--- src/rtl/shifter_pkg.sv ---
// shifter_pkg: datapath op codes, command op encodings and controller states for shift_seq_ctrl
package shifter_pkg;
  typedef enum logic [2:0] {
    OP_NOP  = 3'b000,
    OP_LOAD = 3'b001,
    OP_LSL  = 3'b010,
    OP_LSR  = 3'b011,
    OP_ASR  = 3'b100
  } dp_op_e;
  typedef enum logic [1:0] {
    CMD_LSL = 2'b00,
    CMD_LSR = 2'b01,
    CMD_ASR = 2'b10,
    CMD_RSV = 2'b11
  } cmd_op_e;
  typedef enum logic [1:0] {IDLE, LOAD, SHIFT, DONE} state_e;
  function automatic dp_op_e shift_op(input cmd_op_e c);
    return c == CMD_LSL ? OP_LSL : c == CMD_LSR ? OP_LSR : OP_ASR;
  endfunction
endpackage

--- src/rtl/shift_seq_ctrl.sv ---
// shift_seq_ctrl: sequences a multi-step shift onto an external datapath (cmd in, op/shamt/d_in/d_out to datapath, rsp out)
module shift_seq_ctrl
  import shifter_pkg::*;
#(
  parameter int DATA_W   = 8,
  parameter int AMT_W    = 3,
  parameter int STEP_MAX = 3
) (
  input  logic              clk,
  input  logic              reset_n,
  input  logic              cmd_valid,
  output logic              cmd_ready,
  input  logic [1:0]        cmd_op,
  input  logic [AMT_W-1:0]  cmd_amt,
  input  logic [DATA_W-1:0] cmd_data,
  output logic [2:0]        op,
  output logic [1:0]        shamt,
  output logic [DATA_W-1:0] d_in,
  input  logic [DATA_W-1:0] d_out,
  output logic              rsp_valid,
  input  logic              rsp_ready,
  output logic [DATA_W-1:0] rsp_data,
  output logic              rsp_err
);
  localparam logic [AMT_W-1:0] STEP = AMT_W'(STEP_MAX);
  state_e             state, state_nx;
  cmd_op_e            op_q;
  logic [AMT_W-1:0]   rem, step;
  logic [DATA_W-1:0]  data_q;
  assign step = rem > STEP ? STEP : rem;
  always_ff @(posedge clk) begin
    if (!reset_n) begin
      state  <= IDLE;
      op_q   <= CMD_LSL;
      rem    <= '0;
      data_q <= '0;
    end else begin
      state <= state_nx;
      if (state == IDLE && cmd_valid) begin
        op_q   <= cmd_op_e'(cmd_op);
        rem    <= cmd_amt;
        data_q <= cmd_data;
      end else if (state == SHIFT) begin
        rem <= rem - step;
      end
    end
  end
  always_comb begin
    state_nx  = state;
    state_nx  = state == IDLE  ? (cmd_valid ? LOAD : IDLE)
              : state == LOAD  ? (rem == '0 || op_q == CMD_RSV ? DONE : SHIFT)
              : state == SHIFT ? (rem == step ? DONE : SHIFT)
              : (rsp_ready ? IDLE : DONE);
    op        = state == LOAD ? OP_LOAD : state == SHIFT ? shift_op(op_q) : OP_NOP;
    shamt     = state == SHIFT ? 2'(step) : 2'd0;
    d_in      = state == LOAD ? data_q : '0;
    cmd_ready = state == IDLE;
    rsp_valid = state == DONE;
    rsp_data  = d_out;
    rsp_err   = state == DONE && op_q == CMD_RSV;
  end
endmodule

--- config.mk ---
export PLATFORM = asap7
export DESIGN_NAME = shift_seq_ctrl
export DESIGN_NICKNAME = d
export VERILOG_FILES = /design/src/rtl/shifter_pkg.sv /design/src/rtl/shift_seq_ctrl.sv
export SDC_FILE = /design/constraint.sdc
export NUM_CORES = 1
export LEC_CHECK = 0
export BUFFER_PORTS_ARGS = -buffer_cell BUFx2_ASAP7_75t_R
export CAP_MARGIN = 30
export CORE_AREA = 1 1 6.3 6.5
export CORNER = TC
export DETAILED_ROUTE_END_ITERATION = 7
export DIE_AREA = 0 0 7.3 7.5
export PLACE_DENSITY = 0.79
export SLEW_MARGIN = 10
export SYNTH_ARGS = -nofsm -noshare
export SYNTH_HDL_FRONTEND = slang
export SYNTH_SLANG_ARGS = --single-unit
--- constraint.sdc ---
# times in ps, capacitances in fF
create_clock -name clk -period 230 [get_ports clk]
set_input_delay 46 -clock clk [delete_from_list [all_inputs] [get_ports clk]]
set_output_delay 46 -clock clk [all_outputs]
set_load 1 [all_outputs]
==> results of run 1 <==
## logic make-up (layout without fill, tap and decap cells)
logic type | Yosys count | count (layout)
compound gates | 24 | 24
buf+inv | 21 | 57
flops | 15 | 15
simple gates | 38 | 39
## stage by stage
stage	std cells	cell area [um2]	hold slack [ps]	util, %
after detailed placement	162	15.0	81.9	52.9
after floorplan	98	12.3	61.2	-
after global placement	162	15.0	81.7	52.9
final	175	16.8	31.9	59.4
after CTS	172	16.4	31.5	58.0
after global routing	175	16.8	29.6	59.4
## area by class of cell
cell class                      count  area share, %
Timing Repair Buffer               45           24.0
Tap cell                           40           6.94
Sequential cell                    15           26.0
Clock buffer                        4           1.74
Multi-Input combinational cell     63           38.8
Inverter                            8           2.43
## how the worst max path moves through the flow
stage / startpoint / end / slack [ps] / cells past startpoint
after detailed placement: state[0] / op[0] / 17 / 5
final: state[0] / shamt[1] / -23 / 4
after global routing: state[0] / shamt[1] / -30 / 4
after global placement: state[0] / op[0] / 21 / 5
after floorplan: state[1] / op[0] / 27 / 5
after CTS: state[0] / shamt[1] / -28 / 4
## layout by cell type (no fill, tap or decap)
cell	count
INVx2	1
OR3x1	1
OR4x1	1
NOR2x1	10
OAI21x1	2
OA211x2	14
OA21x2	3
INVx1	6
NOR2x2	1
AND3x1	8
BUFx6f	6
AO32x1	2
DFFHQNx1	15
OR2x2	1
AO21x1	1
AND2x4	1
NAND2x2	4
BUFx2	21
AO22x1	1
BUFx3	22
AOI21x1	1
INVx4	1
AND2x2	1
NAND2x1	11
## power by group
group / leakage, uW / internal (uW) / switching (uW)
clock: 0.000273 / 17.7 / 23.9
sequential: 0.00339 / 95.9 / 11.7
combinational: 0.0123 / 65.9 / 54.5
## registers in the layout (all words and copies together), names as in the netlist
signal / flops
rem: 3
state: 2
data_q: 8
op_q: 2
## metal layers
| metal | vias up | share of wire (%) | GRT usage [%] | routed length [um] |
|---|---|---|---|---|
| M1 | 401 | - | - | - |
| M4 | 18 | 15 | 4.04 | 41 |
| M6 | 0 | 0 | 0.368 | 0 |
| M5 | 4 | 4.4 | 2.44 | 12 |
| M7 | - | 0 | 0 | 0 |
| M2 | 512 | 37 | 12.9 | 99 |
| M3 | 65 | 44 | 10.6 | 118 |
## worst reg2reg max path, stage delays in order, from the launching register on
cell and delay, ps:
DFFHQNx1 65, BUFx3 32, AND2x4 26, NAND2x2 13, BUFx6f 28, NAND2x1 15, OA211x2 36
## repair_timing
action | CTS | global route
hold buffers | 0 | 0
setup buffers | 5 | 3
gates resized for setup | 24 | 3
setup endpoints to repair | 14 | 15
cloned | 1 | 0
pin swaps | 7 | 1
==> run metrics, run 1 <==
status finished, violations left; failing checks setup timing; Top delay family on crit path flip-flops; Crit Path Class register to output port; top cells by area, synth DFFHQNx1 (36%), OA211x2 (13%), NAND2x1 (8.6%), NOR2x1 (7.8%), AND3x1 (5.7%); Final WS setup -23.3 ps; Worst-path clk slew 27 ps; simple-gate area share of the yosys netlist 28.6%; CTS HTree Levels 1; Seq cells post-synth 15; register-to-register setup slack 13 ps; total gr overflow 0; CP Max Fanout 5; HP Start cmd_data[0]; Avg Inst Size Synth 0.125 um2; CTS Buffer Depth 2; clk root buf BUFx2; Static Leakage 0.0160 uW; max frequency 3.95 GHz; post-synth design cell area 12.3 um2; # IOs 49; reg2reg start state[0]; CP Data Required Time 184 ps; # diodes 0; skew final 3.05 ps; Tmin final 253 ps; Synth top cells by count DFFHQNx1 (15), OA211x2 (14), NAND2x1 (12); via/cell ratio 5.71; syn_nets 123; largest net degree at the start of global routing 22; xor and xnor area share after synthesis 0%; sequential cell area 4.37 um2; Layout area overhead 36.8%; Final #Nets 161; via count 1000; Synth area leader DFFHQNx1; Ys Warns 1; Distinct cells, synth 22; DP Worst Slack 16.6 ps; worst reg2reg path depth 6; VDD IR-drop max 0.00765 V; max-cap violations 0; Synth Flop Type DFFHQNx1; slew margin rel. 85.5%; total negative slack -240 ps; Compound-Gate Fraction of Synth Area 22.3%; CTS Sinks 15; final hold violation count 0; async set or reset register ratio after synthesis 0%; CTS tree done; site row count 20; slowest cell on the critical path DFFHQNx1; share of post-route cells with drive strength above 1 56.3%; drt initial violations 23; Antenna Nets Post-Route 0; drt pass-1 iters 2; core box area 28.3 um2; period utilization 110%; first-pass GRT wire length 429 um; Placer Congestion 0.522; RSZ-0062 raised after global routing true; Tightest Pin Transition 46.4 ps; power consumption 270 uW; PortBufs 32; drt wl/cell 1.55 um; Hold Path Class primary input to register; Die Y 7.50 um; count leader, synth DFFHQNx1; Setup Viol. Count Final 14; crit path DAT 207 ps; FF-to-FF End data_q[3]; Post-DP HPWL 209 um; vias in the first global route 962; PwrDens 16100 nW/um2; adder-cell share of the synthesized area 0%; Crit path top cell by count BUFx6f; Max Slew Vio Count 0; die area 54.8 um2; hold path depth 2; Worst Path Buf+Inv 3; Initial Utilization 43.4%; total CTS buffers 3; worst-skew pair later-pin latency 42 ps; Chip Width 7.30 um; sequential fraction of the synthesis area 35.6%; Critical Path, Cell by Cell BUFx6f, BUFx6f, OA211x2, BUFx3; CP Launch Type register; largest family of logic cells by synthesized area simple AND/OR/NAND/NOR gates; total track usage 6.06%; final wirelength 271 um; Hold Crit Endpoint data_q[0]; drt drc 0; kind of end point of the critical path output port; Cells after Synth 98; Synth top area share 35.6%; filler cell count 163; Multi-input gate area 6.52 um2; CP max stage delay 65 ps
(Power assumes the default switching activity.)
==> run 2, diff against run 1 <==
==> constraint.sdc (replaced) <==
# times in ps, capacitances in fF
create_clock -name clk -period 270 [get_ports clk]
set_input_delay 54 -clock clk [delete_from_list [all_inputs] [get_ports clk]]
set_output_delay 54 -clock clk [all_outputs]
set_load 1 [all_outputs]
==> run metrics, run 2 (synthesis results as in run 1) <==
final std cells w/o fill 170; placed instance count 160; largest net degree at the start of global routing 16; crit path DAT 210 ps; total CTS buffers 3; Final WS setup 6.44 ps; CTS Buffer Depth 2; drt initial violations 3; Initial Utilization 43.4%; core box area 28.3 um2; drt wl/cell 1.55 um; Setup Viol. Count Final 0; power consumption 213 uW; Crit Path Class register to output port; via count 986; area of placed instances 14.7 um2; total negative slack 0 ps; max-cap violations 0; skew final 2.83 ps; CTS Sinks 15; final hold violation count 0; Layout area overhead 27.9%; Static Leakage 0.0135 uW; Final Instance Area 15.7 um2; drt pass-1 iters 3; share of post-route cells with drive strength above 1 53.1%; CTS tree done; most common cell after layout, fill and taps aside BUFx2; # IOs 49; final wirelength 263 um; Die Y 7.50 um; Hold Path Class primary input to register; DP Worst Slack 31.9 ps; CTS HTree Levels 1; total gr overflow 0; Top reg by flops data_q; CP Data Required Time 216 ps; period utilization 97.6%; drt drc 0; Tightest Pin Transition 58.0 ps; biggest regs data_q: 8 flops, rem: 3 flops; filler cell count 155; CP Launch Type register; Max Slew Vio Count 0; kind of end point of the critical path output port; first-pass GRT wire length 432 um; Antenna Nets Post-Route 0; clk root buf BUFx2; Placer Congestion 0.510; worst-skew pair later-pin latency 42 ps; # diodes 0; Final #Nets 156; die area 54.8 um2; VDD IR-drop max 0.00503 V; CP Max Fanout 7; slew margin rel. 81.9%; vias in the first global route 973; Post-CTS Hold Buffers 0; most frequent cells in the layout BUFx2 (36), OA211x2 (14), DFFHQNx1 (14), NAND2x1 (12), NOR2x1 (11); RSZ-0062 raised after global routing false; status completed; Tmin final 264 ps; Chip Width 7.30 um; total track usage 5.93%; max reg flops 8; Post-DP HPWL 200 um; PortBufs 32; max frequency 3.79 GHz; PwrDens 13600 nW/um2; via/cell ratio 5.80; site row count 20; Worst-path clk slew 26 ps
==> run 2: cell count changes in the layout (fill, tap and decap cells not counted) <==
cell,delta
NOR2x2,-1
INVx4,-1
DFFHQNx1,-1
BUFx3,-15
NOR2x1,+1
BUFx2,+15
NAND2x1,+1
BUFx6f,-5
DFFHQNx2,+1
INVx1,+1
NAND2x2,-1
==> run 2: metal layers <==
| layer | global-route usage [%] | wire [um] | vias to the layer above |
|---|---|---|---|
| M6 | 0.368 | 0 | 0 |
| M5 | 2.59 | 12 | 4 |
| M1 | - | - | 391 |
| M4 | 3.88 | 40 | 24 |
| M2 | 12.7 | 97 | 505 |
| M3 | 10.2 | 111 | 62 |
| M7 | 0 | 0 | - |
==> run 2: worst paths after layout <==
path	from	to	slack, ps	cells past startpoint
min	cmd_op[0]	op_q[0]	40	2
min reg2reg	rem[2]	state[0]	83	3
max reg2reg	state[0]	data_q[3]	28	6
max	state[0]	op[0]	6	5
==> run 2: layout make-up <==
type                    instances  area (um2)  area share, %
inverters                       8       0.365           2.32
multi-input cells              63        6.40           40.8
clock buffers                   4       0.292           1.86
flip-flops and latches         15        4.39           27.9
well taps                      40        1.17           7.43
repair buffers                 40        3.09           19.7
==> run 2: where the power goes <==
group / switching (uW) / internal (uW) / total, uW
sequential: 9.59 / 82.0 / 91.6
combinational: 42.3 / 44.0 / 86.3
clock: 20.1 / 15.1 / 35.2
==> run 2: timing repair <==
item / in CTS / in global routing
setup buffers: 2 / 3
endpoints found under the setup margin: 11 / 9
gates resized for setup: 2 / 1
gates cloned: 0 / 1
==> run 2: critical path, cell delays in order (launching register included) <==
cell	delay, ps
DFFHQNx2	64
BUFx3	28
NAND2x1	13
OR3x1	32
NAND2x1	11
BUFx2	20
==> run 2: metrics by stage <==
stage	hold slack, ps	util (%)
after floorplan	69.2	-
after global placement	84.6	52.1
after detailed placement	85.0	52.1
after CTS	40.1	53.9
after global routing	38.0	55.5
final	40.2	55.5
==> run 3, diff against run 2 <==
--- a/config.mk
+++ b/config.mk
@@ -5,13 +5,17 @@
 export SDC_FILE = /design/constraint.sdc
 export NUM_CORES = 1
 export LEC_CHECK = 0
+export ABC_AREA = 1
 export BUFFER_PORTS_ARGS = -buffer_cell BUFx2_ASAP7_75t_R
 export CAP_MARGIN = 30
-export CORE_AREA = 1 1 6.3 6.5
+export CELL_PAD_IN_SITES_DETAIL_PLACEMENT = 1
+export CELL_PAD_IN_SITES_GLOBAL_PLACEMENT = 2
+export CORE_AREA = 1 1 6.2 11.5
 export CORNER = TC
 export DETAILED_ROUTE_END_ITERATION = 7
-export DIE_AREA = 0 0 7.3 7.5
-export PLACE_DENSITY = 0.79
+export DIE_AREA = 0 0 7.2 12.5
+export GPL_TIMING_DRIVEN = 0
+export PLACE_DENSITY = 0.81
 export SLEW_MARGIN = 10
 export SYNTH_ARGS = -nofsm -noshare
 export SYNTH_HDL_FRONTEND = slang
==> run metrics, run 3 <==
slowest cell on the critical path DFFHQNx1; RSZ-0062 raised after global routing true; Setup Viol. Count Final 0; Critical Path, Cell by Cell BUFx3, BUFx6f, AND3x1, BUFx2; most frequent cells in the layout BUFx2 (50), INVx1 (30), AOI21x1 (14), DFFHQNx1 (14), OA21x2 (13); Compound-Gate Fraction of Synth Area 26.3%; CTS Sinks 15; drt wl/cell 1.21 um; Post-CTS Hold Buffers 0; simple-gate area share of the yosys netlist 24.4%; Final #Nets 204; via count 1107; total negative slack 0 ps; core box area 52.6 um2; vias in the first global route 1170; drt initial violations 25; worst-skew pair later-pin latency 45 ps; max reg flops 8; final hold violation count 0; drt drc 0; drt pass-1 iters 2; Synth top cells by count INVx1 (31), DFFHQNx1 (15), AOI21x1 (14); largest family of logic cells by synthesized area compound AO/OA/AOI/OAI gates; wl on M2 116 um; CP max stage delay 63 ps; M3 routed WL 142 um; total track usage 4.35%; top cells by area, synth DFFHQNx1 (30%), AOI21x1 (11%), INVx1 (9.4%), OA21x2 (9.2%), NOR2x1 (6.0%); area of placed instances 19.6 um2; Synth area leader DFFHQNx1; Antenna Nets Post-Route 0; CP Launch Type register; largest net degree at the start of global routing 11; max-cap violations 0; Max Slew Vio Count 0; sequential cell area 4.39 um2; Top delay family on crit path buffers and inverters; CTS HTree Levels 1; # IOs 49; Avg Inst Size Synth 0.111 um2; sequential fraction of the synthesis area 30.2%; routed length on M4 27 um; final wirelength 308 um; max frequency 3.84 GHz; Chip Width 7.20 um; Layout area overhead 43.7%; CP Max Fanout 10; Synth top area share 30.2%; first-pass GRT wire length 491 um; site row count 38; clk root buf BUFx2; slew margin rel. 83.6%; Tightest Pin Transition 52.6 ps; biggest regs data_q: 8 flops, rem: 3 flops; CTS Buffer Depth 2; kind of end point of the critical path output port; Synth Flop Type DFFHQNx1; Cells after Synth 130; VDD IR-drop max 0.00829 V; Crit Path Class register to output port; Final Instance Area 20.8 um2; count leader, synth INVx1; Tmin final 260 ps; Worst-path clk slew 29 ps; period utilization 96.4%; via/cell ratio 4.36; PwrDens 13800 nW/um2; xor and xnor area share after synthesis 0%; PortBufs 40; die area 90.0 um2; most common cell after layout, fill and taps aside BUFx2; Static Leakage 0.0174 uW; Ys Warns 1; Die Y 12.5 um; post-synth design cell area 14.5 um2; Worst Path Buf+Inv 3; share of post-route cells with drive strength above 1 46.1%; # diodes 0; Hold Path Class primary input to register; Seq cells post-synth 15; async set or reset register ratio after synthesis 0%; crit path DAT 206 ps; total gr overflow 0; CTS tree done; adder-cell share of the synthesized area 0%; Top Layer Used M5; filler cell count 381; status completed; Distinct cells, synth 20; power consumption 287 uW; Placer Congestion 0.499; skew final 3.75 ps; total CTS buffers 3; syn_nets 155; Top reg by flops data_q; Initial Utilization 27.5%; Multi-input gate area 7.39 um2; Post-DP HPWL 256 um; CP Data Required Time 216 ps
==> run 3: final cells by class <==
class / instances / area share, %
inverter: 33 / 7.22
buffer: 13 / 6.59
tap: 76 / 10.7
multi-input combinational: 69 / 35.5
timing repair buffer: 44 / 15.8
clock buffer: 4 / 3.15
sequential: 15 / 21.1
==> run 3: stage by stage <==
step	utilization [%]	setup WS (ps)	hold slack (ps)	cells
after global placement	37.3	23.2	67.4	246
after detailed placement	37.3	20.8	67.7	246
after floorplan	-	53.4	61.1	130
after global routing	39.5	-0.786	30.8	254
after CTS	38.8	0.602	31.7	251
final	39.5	9.76	31.1	254
==> run 3: what timing repair did <==
item                       4_1_cts  5_1_grt
gates resized for setup          2        6
setup endpoints to repair       13       11
setup buffers                    1        3
pin swaps                        0        2
==> run 3: final timing paths <==
path	start	cells after the start	slack, ps	endpoint
hold / removal	cmd_amt[2]	3	31	rem[2]
setup reg to reg	state[1]	6	57	data_q[2]
setup / recovery	state[1]	4	10	d_in[6]
hold reg to reg	data_q[0]	2	66	data_q[0]
==> run 3: logic make-up (layout without fill, tap and decap cells) <==
kind of cell | Yosys count | count (layout)
buf+inv | 46 | 94
flops | 15 | 15
simple gates | 34 | 34
compound gates | 35 | 35
==> run 3: report_power, final <==
part / internal, uW / total [uW] / switching, uW
Combinational: 56.0 / 123 / 67.3
Clock: 48.2 / 71.8 / 23.6
Sequential: 85.0 / 91.6 / 6.57
==> run 3: worst reg2reg max path: stages (launching register included) <==
cell      delay (ps)
DFFHQNx1          62
BUFx3             30
NAND2x2           23
NOR2x2            25
BUFx12f           28
AOI21x1           14
OA21x2            23
==> run 3: metal layers <==
| metal | global-route usage (%) | vias up |
|---|---|---|
| M7 | 0 | - |
| M6 | 0 | 0 |
| M5 | 2.40 | 0 |
| M4 | 2.04 | 30 |
| M3 | 8.23 | 57 |
| M2 | 8.75 | 530 |
| M1 | - | 490 |
